File: src/rtl/audio_voice_mixer.sv
// Multi-voice waveform mixer: VOICES phase accumulators are evaluated one per clock
// through a shared sine-ROM port once per sample tick, and their levels are summed into mix.
module audio_voice_mixer #(
    parameter int BITS    = 6,
    parameter int VOICES  = 4,
    parameter int PHASE_W = 16,
    parameter int DIV     = 64,
    localparam int SEL_W  = (VOICES > 1) ? $clog2(VOICES) : 1,
    localparam int MIX_W  = BITS + $clog2(VOICES)
) (
    input  logic               clock,
    input  logic               reset_n,
    input  logic               cfg_we,
    input  logic [SEL_W-1:0]   voice_sel,
    input  logic [1:0]         cfg_form,
    input  logic [PHASE_W-1:0] cfg_inc,
    input  logic               cfg_gate,
    input  logic               cfg_phase_rst,
    output logic [9:0]         rom_index,
    input  logic [BITS-1:0]    rom_value,
    output logic [MIX_W-1:0]   mix,
    output logic               mix_valid,
    output logic               busy
);

    localparam int DIV_W = $clog2(DIV);

    localparam logic [1:0] FORM_SIN = 2'd0;
    localparam logic [1:0] FORM_TRI = 2'd1;
    localparam logic [1:0] FORM_SQ  = 2'd2;

    typedef enum logic [1:0] {
        IDLE,
        CALC,
        DONE
    } state_t;

    state_t             state_q, state_d;
    logic [DIV_W-1:0]   div_q;
    logic               tick;
    logic [SEL_W-1:0]   voice_q, voice_d;
    logic [MIX_W-1:0]   acc_q, acc_d;
    logic [MIX_W-1:0]   mix_q, mix_d;
    logic               mixValid_q, mixValid_d;

    logic [1:0]         shadowForm_q     [VOICES];
    logic [PHASE_W-1:0] shadowInc_q      [VOICES];
    logic               shadowGate_q     [VOICES];
    logic               shadowPhaseRst_q [VOICES];
    logic [1:0]         actForm_q        [VOICES];
    logic [PHASE_W-1:0] actInc_q         [VOICES];
    logic               actGate_q        [VOICES];
    logic               actPhaseRst_q    [VOICES];
    logic [PHASE_W-1:0] phase_q          [VOICES];

    logic [PHASE_W-1:0] phaseNew;
    logic [9:0]         idx;
    logic [8:0]         triVal;
    logic [BITS-1:0]    level;

    assign tick = (div_q == DIV_W'(DIV - 1));

    always_ff @(posedge clock or negedge reset_n) begin
        if (!reset_n) begin
            div_q <= '0;
        end else if (tick) begin
            div_q <= '0;
        end else begin
            div_q <= div_q + DIV_W'(1);
        end
    end

    // The tick copy reads the shadow values from before any same-cycle write, and the
    // write is applied after the phase_rst clear so it survives until the following tick.
    // Selects at or above VOICES match no slot and are dropped.
    always_ff @(posedge clock or negedge reset_n) begin
        if (!reset_n) begin
            for (int v = 0; v < VOICES; v++) begin
                shadowForm_q[v]     <= '0;
                shadowInc_q[v]      <= '0;
                shadowGate_q[v]     <= 1'b0;
                shadowPhaseRst_q[v] <= 1'b0;
                actForm_q[v]        <= '0;
                actInc_q[v]         <= '0;
                actGate_q[v]        <= 1'b0;
                actPhaseRst_q[v]    <= 1'b0;
            end
        end else begin
            for (int v = 0; v < VOICES; v++) begin
                if (tick) begin
                    actForm_q[v]        <= shadowForm_q[v];
                    actInc_q[v]         <= shadowInc_q[v];
                    actGate_q[v]        <= shadowGate_q[v];
                    actPhaseRst_q[v]    <= shadowPhaseRst_q[v];
                    shadowPhaseRst_q[v] <= 1'b0;
                end
                if (cfg_we && (voice_sel == SEL_W'(v))) begin
                    shadowForm_q[v]     <= cfg_form;
                    shadowInc_q[v]      <= cfg_inc;
                    shadowGate_q[v]     <= cfg_gate;
                    shadowPhaseRst_q[v] <= cfg_phase_rst;
                end
            end
        end
    end

    // Evaluate the voice selected by the sequencer; only meaningful while in CALC.
    always_comb begin
        phaseNew = phase_q[voice_q] + actInc_q[voice_q];
        if (!actGate_q[voice_q] || actPhaseRst_q[voice_q]) begin
            phaseNew = '0;
        end
        idx    = phaseNew[PHASE_W-1 -: 10];
        triVal = idx[9] ? ~idx[8:0] : idx[8:0];
        level  = '0;
        if (actGate_q[voice_q]) begin
            case (actForm_q[voice_q])
                FORM_SIN: level = rom_value;
                FORM_TRI: level = BITS'(triVal >> (9 - BITS));
                FORM_SQ:  level = idx[9] ? '0 : '1;
                default:  level = BITS'(idx >> (10 - BITS));
            endcase
        end
    end

    always_ff @(posedge clock or negedge reset_n) begin
        if (!reset_n) begin
            for (int v = 0; v < VOICES; v++) begin
                phase_q[v] <= '0;
            end
        end else if (state_q == CALC) begin
            phase_q[voice_q] <= phaseNew;
        end
    end

    always_ff @(posedge clock or negedge reset_n) begin
        if (!reset_n) begin
            state_q    <= IDLE;
            voice_q    <= '0;
            acc_q      <= '0;
            mix_q      <= '0;
            mixValid_q <= 1'b0;
        end else begin
            state_q    <= state_d;
            voice_q    <= voice_d;
            acc_q      <= acc_d;
            mix_q      <= mix_d;
            mixValid_q <= mixValid_d;
        end
    end

    // mix is loaded on entry to DONE so the new sum is visible together with mix_valid.
    always_comb begin
        state_d    = state_q;
        voice_d    = voice_q;
        acc_d      = acc_q;
        mix_d      = mix_q;
        mixValid_d = 1'b0;
        case (state_q)
            IDLE: begin
                if (tick) begin
                    state_d = CALC;
                    voice_d = '0;
                    acc_d   = '0;
                end
            end
            CALC: begin
                acc_d = acc_q + MIX_W'(level);
                if (voice_q == SEL_W'(VOICES - 1)) begin
                    state_d    = DONE;
                    mix_d      = acc_d;
                    mixValid_d = 1'b1;
                end else begin
                    voice_d = voice_q + SEL_W'(1);
                end
            end
            DONE: begin
                state_d = IDLE;
            end
            default: begin
                state_d = IDLE;
            end
        endcase
    end

    assign rom_index = (state_q == CALC) ? idx : 10'd0;
    assign mix       = mix_q;
    assign mix_valid = mixValid_q;
    assign busy      = (state_q != IDLE);

endmodule
File: config.mk
export PLATFORM = ihp-sg13g2
export DESIGN_NAME = audio_voice_mixer
export DESIGN_NICKNAME = d
export VERILOG_FILES = /design/src/rtl/audio_voice_mixer.sv
export SDC_FILE = /design/constraint.sdc
export NUM_CORES = 1
export LEC_CHECK = 0
export BUFFER_PORTS_ARGS = -buffer_cell sg13g2_buf_2
export CAP_MARGIN = 20
export CORE_ASPECT_RATIO = 1.2
export CORE_MARGIN = 20
export CORE_UTILIZATION = 65
export CTS_CLUSTER_SIZE = 6
export DETAILED_ROUTE_END_ITERATION = 16
export PLACE_DENSITY = 0.85
export SYNTH_ARGS = -nofsm -noshare
export SYNTH_HDL_FRONTEND = slang
export SYNTH_SLANG_ARGS = --single-unit
File: constraint.sdc
create_clock -name clock -period 6.3 [get_ports clock]
set_input_delay 1.26 -clock clock [delete_from_list [all_inputs] [get_ports clock]]
set_output_delay 1.26 -clock clock [all_outputs]
set_load 0.02 [all_outputs]
==> results of run 1 <==
[stage by stage]
stage | hold slack (ns) | cell area (um2) | worst slack, ns | utilization
global route | 0.296 | 25000 | 1.38 | 0.756
CTS | 0.284 | 25000 | 1.71 | 0.756
detailed placement | 0.272 | 22600 | 2.09 | 0.684
finish | 0.281 | 25000 | 1.67 | 0.756
global placement | 0.271 | 22600 | 2.21 | 0.684
floorplan | 0.259 | 22200 | 3.15 | -
[layer usage]
metal	GRT usage	up-vias	share of wire
Metal2	0.262	3772	0.54
Metal3	0.147	277	0.41
Metal4	0.00426	2	0.049
Metal5	0	-	0.00019
Metal1	-	4088	-
[cell families (layout without fill, tap and decap cells)]
logic type	Yosys count	in the layout	synth area share
xor+xnor	38	38	0.0248
compound gates	125	125	0.0577
mux	234	234	0.223
simple gates	259	259	0.102
buf+inv	94	231	0.0388
flops	251	251	0.554
[layout by cell type, fill, tap and decap left out, types with 24 or more instances in the layout]
cell      instances
buf_1           101
buf_16           48
buf_2            50
dfrbpq_1        251
mux2_1          199
mux4_1           35
nand2_1          81
nand3_1          24
nor2_1           46
o21ai_1          69
xnor2_1          27
[cell type report]
cell class	instances	area, um2	area share
repair buffers	151	1190	0.0474
multi-input cells	656	9050	0.361
clock inverters	1	5.44	0.000217
clock buffers	57	2390	0.0954
flip-flops and latches	251	12300	0.491
inverters	22	120	0.00478
[worst max-delay path: cells and delay by family (launching register included)]
family                 cells  cell delay [ns]
AOI/OAI and AO/OA          4             0.95
buffers and inverters      3             0.77
muxes                      2             0.68
and+or+nand+nor            3             0.41
DFF                        1             0.24
[power by group through the flow]
stage	Clock [mW]	Sequential [mW]	Combinational (mW)
after global routing	1.78	2.30	0.115
final	1.72	2.29	0.105
after floorplan	0	2.29	0.0614
after CTS	1.73	2.29	0.105
after detailed placement	0	2.31	0.103
after global placement	0	2.30	0.0987
[synth_stat cells, types with 8 or more instances]
master | n | area [um2]
dfrbpq_1 | 251 | 12300
a21o_1 | 14 | 178
or2_1 | 15 | 136
and2_1 | 16 | 145
mux2_1 | 199 | 3610
o21ai_1 | 69 | 626
nor2_1 | 46 | 334
a21oi_1 | 21 | 191
nand3_1 | 24 | 218
mux4_1 | 35 | 1330
xnor2_1 | 27 | 392
nand2_1 | 81 | 588
nor4_1 | 9 | 98.0
buf_1 | 48 | 348
xor2_1 | 11 | 160
a221oi_1 | 15 | 218
buf_2 | 8 | 72.6
nand2b_1 | 10 | 90.7
inv_1 | 22 | 120
nor3_1 | 18 | 163
buf_4 | 11 | 160
nand4_1 | 14 | 152
[registers in the layout, indices dropped and copies added (netlist names)]
register,flops
shadowForm_q,8
mix_valid,1
acc_q,8
shadowGate_q,4
shadowPhaseRst_q,4
actForm_q,8
voice_q,2
actPhaseRst_q,4
actInc_q,64
actGate_q,4
state_q,2
mix,8
phase_q,64
shadowInc_q,64
div_q,6
[worst min path at each step]
stage                                   end  slack (ns)  depth (start not counted)
finish                   div_q[2]$_DFF_PN0_        0.28                          1
global route        phase_q[62]$_DFFE_PN0P_        0.30                          2
CTS                      div_q[2]$_DFF_PN0_        0.28                          1
detailed placement       div_q[2]$_DFF_PN0_        0.27                          1
global placement         div_q[3]$_DFF_PN0_        0.27                          1
floorplan                div_q[0]$_DFF_PN0_        0.26                          1
==> flow_results.xml, run 1 <==
<?xml version="1.0" encoding="UTF-8"?>
<metrics>
  <group name="status">
    <metric name="status" unit="">completed</metric>
  </group>
  <group name="die">
    <metric name="dieWidth" unit="um">209</metric>
    <metric name="io-pin-count" unit="">51</metric>
    <metric name="floorplan.initialDensity" unit="">0.671</metric>
    <metric name="die_height" unit="um">242</metric>
    <metric name="area_of_the_core" unit="um2">33100</metric>
    <metric name="tapCellCount" unit="">0</metric>
    <metric name="floorplan.rows" unit="">52</metric>
    <metric name="die_footprint" unit="um2">50600</metric>
  </group>
  <group name="final_layout">
    <metric name="flow.area_growth_from_synthesis" unit="%">12.8</metric>
    <metric name="share_of_post_route_cells_with_drive_strength_above_1" unit="">0.102</metric>
    <metric name="final_net_count" unit="">1164</metric>
    <metric name="antenna_cells" unit="">0</metric>
    <metric name="num-fill-cells" unit="">1178</metric>
    <metric name="fin_cells" unit="">1138</metric>
  </group>
  <group name="synth">
    <metric name="netlist_area" unit="um2">22200</metric>
    <metric name="ys_warn_count" unit="">1</metric>
    <metric name="cell_count_after_synthesis" unit="">1001</metric>
    <metric name="synthesized_nets" unit="">1032</metric>
    <metric name="synthesis.area_per_instance" unit="um2">22.2</metric>
    <metric name="seq_area_frac_synth" unit="">0.554</metric>
    <metric name="dominantRegCellSynth" unit="">dfrbpq_1</metric>
    <metric name="synth_seq_cells" unit="">251</metric>
    <metric name="synth_cell_type_count" unit="">37</metric>
  </group>
  <group name="timing">
    <metric name="rsz0062_at_grt" unit="">false</metric>
    <metric name="worst_slew_margin_relative_to_its_limit" unit="">0.720</metric>
    <metric name="layout_min_cycle_time" unit="ns">4.63</metric>
    <metric name="max_slew.worst_pin.slew" unit="ns">0.701</metric>
    <metric name="timing.final.hold_violations" unit="">0</metric>
    <metric name="finalSetupViolations" unit="">0</metric>
    <metric name="timing.clock.skew" unit="ns">0.00848</metric>
    <metric name="drv_fanout" unit="">0</metric>
    <metric name="post-route-period-util" unit="">0.735</metric>
    <metric name="report.final.slew_viol_count" unit="">0</metric>
    <metric name="setup_tns" unit="ns">0</metric>
    <metric name="maxClockFrequency" unit="MHz">216</metric>
  </group>
  <group name="place">
    <metric name="dp.cells" unit="">1080</metric>
    <metric name="port_buffers" unit="">50</metric>
    <metric name="detailedPlacementHpwl" unit="mm">26.9</metric>
    <metric name="routabilityCongestion" unit="">0.520</metric>
  </group>
  <group name="worst_setup_path">
    <metric name="worstRegToRegCells" unit="">17</metric>
    <metric name="endpoint_of_the_lowest_slack_register_to_register_path" unit="">mix[7]$_DFFE_PN0P_</metric>
    <metric name="worst-path-max-fanout" unit="">8</metric>
    <metric name="timing.critical_path.arrival" unit="ns">3.37</metric>
    <metric name="cp_cell_sequence" unit="">buf_1 &gt; buf_1 &gt; mux4_1 &gt; a21oi_1 &gt; a221oi_1 &gt; a221oi_1 &gt; nor3_2 &gt; o21ai_1 &gt; mux2_1 &gt; nor2_2 &gt; nor2_1 &gt; buf_2</metric>
    <metric name="worst-r2r-setup-slack" unit="ns">1.96</metric>
    <metric name="critPathMaxStageDelay" unit="ns">0.44</metric>
    <metric name="critPathCapture" unit="">rom_index[9]</metric>
    <metric name="worstPathRequired" unit="ns">5.04</metric>
    <metric name="cp-startpoint" unit="">voice_q[0]$_DFFE_PN0P_</metric>
    <metric name="critical_path_class" unit="">reg -&gt; out</metric>
    <metric name="worst_setup_path_start_kind" unit="">register</metric>
    <metric name="rr_startpoint" unit="">voice_q[0]$_DFFE_PN0P_</metric>
    <metric name="endpoint_kind" unit="">primary output</metric>
    <metric name="worst_path_max_delay_cell" unit="">a221oi_1</metric>
  </group>
  <group name="pwr">
    <metric name="netSwitchingPower" unit="mW">0.600</metric>
    <metric name="p_comb_frac" unit="">0.025</metric>
    <metric name="sw_frac_of_total" unit="">0.146</metric>
    <metric name="finalPower" unit="mW">4.12</metric>
    <metric name="max-vdd-ir-drop" unit="uV">1980</metric>
    <metric name="clockPowerShare" unit="">0.418</metric>
    <metric name="leakage" unit="nW">720</metric>
    <metric name="p_int" unit="mW">3.52</metric>
    <metric name="power_frac_seq" unit="">0.557</metric>
    <metric name="power_per_cell_area" unit="nW/um2">164</metric>
  </group>
  <group name="detailed_routing">
    <metric name="route.vias.total" unit="">8139</metric>
    <metric name="finalWirelength" unit="mm">37.5</metric>
    <metric name="post_dr_wirelength_cell" unit="um">33.0</metric>
    <metric name="drt_drc_violations_left" unit="">0</metric>
    <metric name="detailedRoute.firstPassIterationCount" unit="">4</metric>
    <metric name="metal4_length" unit="mm">1.85</metric>
    <metric name="detail_routed_via_count_per_cell" unit="">7.15</metric>
    <metric name="initialDrtViolationCount" unit="">622</metric>
    <metric name="postRouteAntennaNets" unit="">0</metric>
    <metric name="dr_wl_metal3" unit="mm">15.5</metric>
    <metric name="metal2_length" unit="mm">20.2</metric>
  </group>
  <group name="clocking">
    <metric name="cts.root.buffer_cell" unit="">buf_8</metric>
    <metric name="cts_setup_buffers" unit="">0</metric>
    <metric name="clkSlewWorstSetupHoldPaths" unit="ns">0.02</metric>
    <metric name="clockBufferDepth" unit="">3</metric>
    <metric name="clk-insertion-delay-late" unit="ns">0.32</metric>
    <metric name="cts_tree" unit="">built</metric>
    <metric name="post_cts_hold_buffer_count" unit="">0</metric>
    <metric name="cts_resized" unit="">0</metric>
    <metric name="cts_htree_levels" unit="">3</metric>
    <metric name="tritoncts.num_buffers" unit="">51</metric>
    <metric name="cts.sinks" unit="">251</metric>
  </group>
  <group name="global_route">
    <metric name="grt_max_degree" unit="">9</metric>
    <metric name="grt_remaining_overflow" unit="">0</metric>
    <metric name="first_global_vias" unit="">8339</metric>
    <metric name="grt_pass1_wl" unit="mm">59.0</metric>
    <metric name="gr-usage-all-layers" unit="">0.100</metric>
    <metric name="antenna_violations_before_repair" unit="">0</metric>
  </group>
  <group name="hold_path">
    <metric name="min-delay-path-class" unit="">reg -&gt; reg</metric>
    <metric name="worst_hold_startpoint" unit="">div_q[2]$_DFF_PN0_</metric>
  </group>
  <group name="job">
    <metric name="cap_viol_max_count" unit="">0</metric>
  </group>
</metrics>
No activity file was read; power rests on OpenSTA's default activity.
==> inputs of run 2 (changes only) <==
Settings changed: CORE_UTILIZATION 65 to 55, PLACE_DENSITY 0.85 to 0.76.
Clock period 6.3 ns to 4.2 ns, I/O delays scaled along.
==> flow_results.xml, run 2 (synthesis gave the netlist of run 1 again) <==
<?xml version="1.0" encoding="UTF-8"?>
<metrics>
  <group name="status">
    <metric name="status" unit="">completed</metric>
  </group>
  <group name="final_layout">
    <metric name="final_net_count" unit="">1171</metric>
    <metric name="reg.largest.list" unit="">actInc_q: 64 flops, phase_q: 64 flops, shadowInc_q: 64 flops</metric>
    <metric name="num-fill-cells" unit="">1777</metric>
    <metric name="postLayoutCellArea" unit="um2">25100</metric>
    <metric name="multi_input_area" unit="um2">9050</metric>
    <metric name="fin_cells" unit="">1145</metric>
    <metric name="layout.cells.most_common" unit="">dfrbpq_1</metric>
    <metric name="layout.area.seq" unit="um2">12300</metric>
    <metric name="antenna_cells" unit="">0</metric>
    <metric name="flow.area_growth_from_synthesis" unit="%">13.1</metric>
    <metric name="share_of_post_route_cells_with_drive_strength_above_1" unit="">0.107</metric>
    <metric name="most-common-layout-cells" unit="">251 x dfrbpq_1, 199 x mux2_1, 102 x buf_1</metric>
  </group>
  <group name="worst_setup_path">
    <metric name="worstPathRequired" unit="ns">4.38</metric>
    <metric name="worst_setup_path_start_kind" unit="">register</metric>
    <metric name="endpoint_kind" unit="">register</metric>
    <metric name="critPathMaxStageDelay" unit="ns">0.35</metric>
    <metric name="rr_startpoint" unit="">voice_q[0]$_DFFE_PN0P_</metric>
    <metric name="timing.critical_path.arrival" unit="ns">3.96</metric>
    <metric name="critical_path_class" unit="">reg -&gt; reg</metric>
    <metric name="cp-startpoint" unit="">voice_q[0]$_DFFE_PN0P_</metric>
    <metric name="worst-path-max-fanout" unit="">8</metric>
    <metric name="cp_cell_sequence" unit="">buf_2 &gt; buf_1 &gt; mux4_1 &gt; and2_1 &gt; a21oi_1 &gt; a21oi_1 &gt; a21oi_1 &gt; o21ai_1 &gt; a221oi_1 &gt; o21ai_1 &gt; nand4_1 &gt; or2_1 &gt; a221oi_1 &gt; or4_2 &gt; nand3_1 &gt; o21ai_1 &gt; nand4_1</metric>
    <metric name="cp_num_buf_inv" unit="">2</metric>
    <metric name="cp_top_family" unit="">compound AO/OA/AOI/OAI gates</metric>
    <metric name="worst_path_max_delay_cell" unit="">nand4_1</metric>
  </group>
  <group name="global_route">
    <metric name="gr-usage-all-layers" unit="">0.0786</metric>
    <metric name="grt_pass1_wl" unit="mm">54.8</metric>
    <metric name="grt_remaining_overflow" unit="">0</metric>
    <metric name="antenna_violations_before_repair" unit="">0</metric>
    <metric name="grt_max_degree" unit="">9</metric>
    <metric name="first_global_vias" unit="">8117</metric>
  </group>
  <group name="clocking">
    <metric name="cts.sinks" unit="">251</metric>
    <metric name="clockBufferDepth" unit="">3</metric>
    <metric name="cts_htree_levels" unit="">3</metric>
    <metric name="cts_tree" unit="">built</metric>
    <metric name="clk-insertion-delay-late" unit="ns">0.32</metric>
    <metric name="tritoncts.num_buffers" unit="">51</metric>
    <metric name="cts.root.buffer_cell" unit="">buf_8</metric>
    <metric name="clkSlewWorstSetupHoldPaths" unit="ns">0.02</metric>
    <metric name="post_cts_hold_buffer_count" unit="">0</metric>
  </group>
  <group name="timing">
    <metric name="worst_slew_margin_relative_to_its_limit" unit="">0.782</metric>
    <metric name="setup_tns" unit="ns">0</metric>
    <metric name="max_slew.worst_pin.slew" unit="ns">0.547</metric>
    <metric name="timing.clock.skew" unit="ns">0.00898</metric>
    <metric name="layout_min_cycle_time" unit="ns">3.78</metric>
    <metric name="drv_fanout" unit="">0</metric>
    <metric name="finalSetupViolations" unit="">0</metric>
    <metric name="maxClockFrequency" unit="MHz">264</metric>
    <metric name="holdWs" unit="ns">0.277</metric>
    <metric name="report.final.slew_viol_count" unit="">0</metric>
    <metric name="post-route-period-util" unit="">0.900</metric>
    <metric name="timing.final.hold_violations" unit="">0</metric>
    <metric name="rsz0062_at_grt" unit="">false</metric>
  </group>
  <group name="die">
    <metric name="floorplan.initialDensity" unit="">0.564</metric>
    <metric name="floorplan.rows" unit="">57</metric>
    <metric name="die_height" unit="um">260</metric>
    <metric name="io-pin-count" unit="">51</metric>
    <metric name="area_of_the_core" unit="um2">39400</metric>
    <metric name="dieWidth" unit="um">223</metric>
    <metric name="tapCellCount" unit="">0</metric>
    <metric name="die_footprint" unit="um2">58100</metric>
  </group>
  <group name="detailed_routing">
    <metric name="initialDrtViolationCount" unit="">369</metric>
    <metric name="route.vias.total" unit="">7904</metric>
    <metric name="post_dr_wirelength_cell" unit="um">30.4</metric>
    <metric name="finalWirelength" unit="mm">34.9</metric>
    <metric name="detail_routed_via_count_per_cell" unit="">6.90</metric>
    <metric name="drt_drc_violations_left" unit="">0</metric>
    <metric name="postRouteAntennaNets" unit="">0</metric>
    <metric name="detailedRoute.firstPassIterationCount" unit="">4</metric>
  </group>
  <group name="place">
    <metric name="dpl_cell_area" unit="um2">22700</metric>
    <metric name="detailedPlacementHpwl" unit="mm">26.0</metric>
    <metric name="dp.cells" unit="">1086</metric>
    <metric name="routabilityCongestion" unit="">0.504</metric>
    <metric name="port_buffers" unit="">50</metric>
  </group>
  <group name="hold_path">
    <metric name="worst_hold_startpoint" unit="">div_q[3]$_DFF_PN0_</metric>
    <metric name="min-delay-path-class" unit="">reg -&gt; reg</metric>
  </group>
  <group name="pwr">
    <metric name="power_per_cell_area" unit="nW/um2">245</metric>
    <metric name="finalPower" unit="mW">6.15</metric>
    <metric name="leakage" unit="nW">1090</metric>
    <metric name="max-vdd-ir-drop" unit="uV">3910</metric>
  </group>
  <group name="job">
    <metric name="cap_viol_max_count" unit="">0</metric>
  </group>
</metrics>
-- run 2: final cells by class --
class,count,share of cell area
repair buffers,158,0.0499
multi-input cells,656,0.360
clock inverters,1,0.000217
inverters,22,0.00477
flip-flops and latches,251,0.490
clock buffers,57,0.0952
-- run 2: metal layers --
layer   routed length [um]  track usage
Metal2               18400        0.197
Metal4                1050     0.000600
Metal3               15400        0.125
Metal5                   0            0
-- run 2: final timing paths --
kind	endpoint	slack (ns)	depth (start not counted)
worst max register to register	mix[7]$_DFFE_PN0P_	0.42	17
worst min register to register	div_q[3]$_DFF_PN0_	0.28	1
max in group asynchronous	actInc_q[49]$_DFFE_PN0P_	2.38	6
min in group asynchronous	acc_q[1]$_DFFE_PN0P_	0.75	1
worst min-delay path	div_q[3]$_DFF_PN0_	0.28	1
worst max-delay path	mix[7]$_DFFE_PN0P_	0.42	17
-- run 2: report_power, final --
group          total, mW  internal (mW)  switching (mW)
clock network       2.57           1.80           0.768
logic              0.153         0.0868          0.0663
registers           3.43           3.38          0.0464
total               6.15           5.27           0.880
-- run 2: what timing repair did --
item | in CTS | in global routing
endpoints found under the setup margin | 0 | 6
setup buffers | 0 | 1
hold endpoints to repair | 0 | 0
gates resized for setup | 0 | 3
-- run 2: metrics by stage --
stage / setup WS (ns) / utilization
global placement: 0.439 / 0.576
detailed placement: 0.278 / 0.576
finish: 0.418 / 0.637
global route: 0.132 / 0.637
CTS: 0.257 / 0.637
floorplan: 1.33 / -
==> inputs of run 3 (changes only) <==
Settings changed: CORE_ASPECT_RATIO 1.2 to 0.6.
==> flow_results.xml, run 3 (synthesis gave the netlist of run 1 again) <==
<?xml version="1.0" encoding="UTF-8"?>
<metrics>
  <group name="status">
    <metric name="status" unit="">completed</metric>
  </group>
  <group name="worst_setup_path">
    <metric name="critPathMaxStageDelay" unit="ns">0.36</metric>
    <metric name="timing.critical_path.arrival" unit="ns">3.11</metric>
    <metric name="endpoint_of_the_lowest_slack_register_to_register_path" unit="">mix[5]$_DFFE_PN0P_</metric>
    <metric name="cp-startpoint" unit="">voice_q[0]$_DFFE_PN0P_</metric>
    <metric name="path_depth" unit="">12</metric>
    <metric name="worstPathRequired" unit="ns">3.36</metric>
    <metric name="worst-path-max-fanout" unit="">8</metric>
    <metric name="cp_num_buf_inv" unit="">3</metric>
    <metric name="endpoint_kind" unit="">primary output</metric>
    <metric name="worstRegToRegCells" unit="">17</metric>
    <metric name="worst_path_max_delay_cell" unit="">dfrbpq_1</metric>
    <metric name="cp_cell_sequence" unit="">buf_2 &gt; buf_2 &gt; mux4_1 &gt; or2_1 &gt; a221oi_1 &gt; nor2b_2 &gt; a221oi_1 &gt; o21ai_1 &gt; a221oi_1 &gt; nand2b_1 &gt; nor2_1 &gt; buf_2</metric>
    <metric name="worst-r2r-setup-slack" unit="ns">0.30</metric>
    <metric name="critPathCapture" unit="">rom_index[7]</metric>
    <metric name="cp_top_family" unit="">simple AND/OR/NAND/NOR gates</metric>
    <metric name="worst_setup_path_start_kind" unit="">register</metric>
    <metric name="rr_startpoint" unit="">voice_q[0]$_DFFE_PN0P_</metric>
    <metric name="critical_path_class" unit="">reg -&gt; out</metric>
  </group>
  <group name="detailed_routing">
    <metric name="drt_drc_violations_left" unit="">0</metric>
    <metric name="finalWirelength" unit="mm">36.7</metric>
    <metric name="route.vias.total" unit="">7898</metric>
    <metric name="initialDrtViolationCount" unit="">306</metric>
    <metric name="postRouteAntennaNets" unit="">0</metric>
    <metric name="detailedRoute.firstPassIterationCount" unit="">5</metric>
    <metric name="post_dr_wirelength_cell" unit="um">32.2</metric>
    <metric name="detail_routed_via_count_per_cell" unit="">6.93</metric>
  </group>
  <group name="global_route">
    <metric name="grt_remaining_overflow" unit="">0</metric>
    <metric name="grt_pass1_wl" unit="mm">58.2</metric>
    <metric name="gr-usage-all-layers" unit="">0.0825</metric>
    <metric name="antenna_violations_before_repair" unit="">0</metric>
    <metric name="first_global_vias" unit="">8641</metric>
    <metric name="grt_max_degree" unit="">9</metric>
  </group>
  <group name="clocking">
    <metric name="cts.sinks" unit="">251</metric>
    <metric name="cts_resized" unit="">0</metric>
    <metric name="clkSlewWorstSetupHoldPaths" unit="ns">0.02</metric>
    <metric name="tritoncts.num_buffers" unit="">51</metric>
    <metric name="cts_tree" unit="">built</metric>
    <metric name="cts_htree_levels" unit="">3</metric>
    <metric name="clk-insertion-delay-late" unit="ns">0.32</metric>
    <metric name="clockBufferDepth" unit="">3</metric>
    <metric name="post_cts_hold_buffer_count" unit="">0</metric>
    <metric name="cts.root.buffer_cell" unit="">buf_8</metric>
  </group>
  <group name="final_layout">
    <metric name="share_of_post_route_cells_with_drive_strength_above_1" unit="">0.106</metric>
    <metric name="most-common-layout-cells" unit="">251 x dfrbpq_1, 199 x mux2_1, 98 x buf_1</metric>
    <metric name="post-route-util" unit="">0.640</metric>
    <metric name="fin_cells" unit="">1140</metric>
    <metric name="reg.largest.list" unit="">actInc_q: 64 flops, phase_q: 64 flops, shadowInc_q: 64 flops</metric>
    <metric name="antenna_cells" unit="">0</metric>
    <metric name="final_net_count" unit="">1166</metric>
    <metric name="flow.area_growth_from_synthesis" unit="%">12.9</metric>
    <metric name="layout.cells.most_common" unit="">dfrbpq_1</metric>
    <metric name="num-fill-cells" unit="">1754</metric>
  </group>
  <group name="die">
    <metric name="io-pin-count" unit="">51</metric>
    <metric name="die_height" unit="um">196</metric>
    <metric name="area_of_the_core" unit="um2">39200</metric>
    <metric name="dieWidth" unit="um">299</metric>
    <metric name="floorplan.initialDensity" unit="">0.567</metric>
    <metric name="die_footprint" unit="um2">58600</metric>
    <metric name="tapCellCount" unit="">0</metric>
    <metric name="floorplan.rows" unit="">40</metric>
  </group>
  <group name="pwr">
    <metric name="max-vdd-ir-drop" unit="uV">2310</metric>
    <metric name="leakage" unit="nW">1080</metric>
    <metric name="power_per_cell_area" unit="nW/um2">247</metric>
  </group>
  <group name="timing">
    <metric name="drv_fanout" unit="">0</metric>
    <metric name="layout_min_cycle_time" unit="ns">3.95</metric>
    <metric name="report.final.slew_viol_count" unit="">0</metric>
    <metric name="timing.clock.skew" unit="ns">0.00793</metric>
    <metric name="timing.final.hold_violations" unit="">0</metric>
    <metric name="worst_slew_margin_relative_to_its_limit" unit="">0.714</metric>
    <metric name="setup_tns" unit="ns">0</metric>
    <metric name="finalSetupViolations" unit="">0</metric>
    <metric name="rsz0062_at_grt" unit="">false</metric>
    <metric name="maxClockFrequency" unit="MHz">253</metric>
    <metric name="post-route-period-util" unit="">0.940</metric>
    <metric name="max_slew.worst_pin.slew" unit="ns">0.717</metric>
  </group>
  <group name="hold_path">
    <metric name="min-delay-path-class" unit="">reg -&gt; reg</metric>
  </group>
  <group name="place">
    <metric name="port_buffers" unit="">50</metric>
    <metric name="dp.cells" unit="">1081</metric>
    <metric name="routabilityCongestion" unit="">0.485</metric>
    <metric name="detailedPlacementHpwl" unit="mm">27.1</metric>
  </group>
  <group name="job">
    <metric name="cap_viol_max_count" unit="">0</metric>
  </group>
</metrics>
-- run 3: cell types whose count changed in the layout (fill, tap and decap cells not counted) --
cell | before | now
buf_2 | 55 | 54
buf_1 | 102 | 98
-- run 3: metal layers --
| layer | global-route usage | vias up | routed length (um) |
|---|---|---|---|
| Metal5 | 0 | - | 5 |
| Metal4 | 0 | 2 | 367 |
| Metal3 | 0.157 | 91 | 19000 |
| Metal2 | 0.174 | 3725 | 17300 |
| Metal1 | - | 4080 | - |
-- run 3: layout make-up --
type                            instances  area, um2  share of cell area
Clock buffer                           57       2390              0.0953
Multi-Input combinational cell        656       9050               0.361
Sequential cell                       251      12300               0.490
Inverter                               22        120             0.00478
Timing Repair Buffer                  153       1220              0.0485
Clock inverter                          1       5.44            0.000217
-- run 3: worst min path at each step --
stage / from / to / slack (ns) / cells past startpoint
3_5_place_dp: div_q[5]$_DFF_PN0_ / div_q[5]$_DFF_PN0_ / 0.28 / 1
3_3_place_gp: phase_q[60]$_DFFE_PN0P_ / phase_q[60]$_DFFE_PN0P_ / 0.27 / 2
4_1_cts: div_q[2]$_DFF_PN0_ / div_q[2]$_DFF_PN0_ / 0.28 / 1
6_report: div_q[5]$_DFF_PN0_ / div_q[5]$_DFF_PN0_ / 0.28 / 1
5_1_grt: phase_q[13]$_DFFE_PN0P_ / phase_q[13]$_DFFE_PN0P_ / 0.30 / 2
2_1_floorplan: div_q[0]$_DFF_PN0_ / div_q[0]$_DFF_PN0_ / 0.26 / 1
-- run 3: metrics by stage --
step                total power [mW]  cell area (um2)  hold WS (ns)  setup slack [ns]
finish                          6.18            25100         0.279             0.253
global route                    6.31            25100         0.295            0.0654
CTS                             6.20            25100         0.283             0.268
detailed placement              3.61            22700         0.275             0.303
global placement                3.61            22700         0.272             0.433
floorplan                       3.53            22200         0.259              1.33
-- run 3: where the power goes --
part | total (mW) | switching [mW] | internal, mW
logic | 0.157 | 0.0704 | 0.0868
clock network | 2.60 | 0.789 | 1.81
registers | 3.43 | 0.0491 | 3.38
total | 6.18 | 0.909 | 5.27
-- run 3: worst register-to-register path, stage by stage, from the launching register on --
cell and delay (ns):
dfrbpq_1 0.36, buf_2 0.26, buf_2 0.25, mux4_1 0.33, or2_1 0.14, a21o_1 0.16
a221oi_1 0.28, a21o_1 0.17, nor4_2 0.07, a221oi_1 0.43, o21ai_1 0.17, and4_1 0.19
or2_1 0.13, a221oi_1 0.20, or4_2 0.17, and3_1 0.22, nand4_1 0.18, nand3_1 0.07
-- run 3: what timing repair did --
item / in CTS / in global routing
hold endpoints to repair: 0 / 0
endpoints found under the setup margin: 0 / 6
setup buffers: 0 / 1
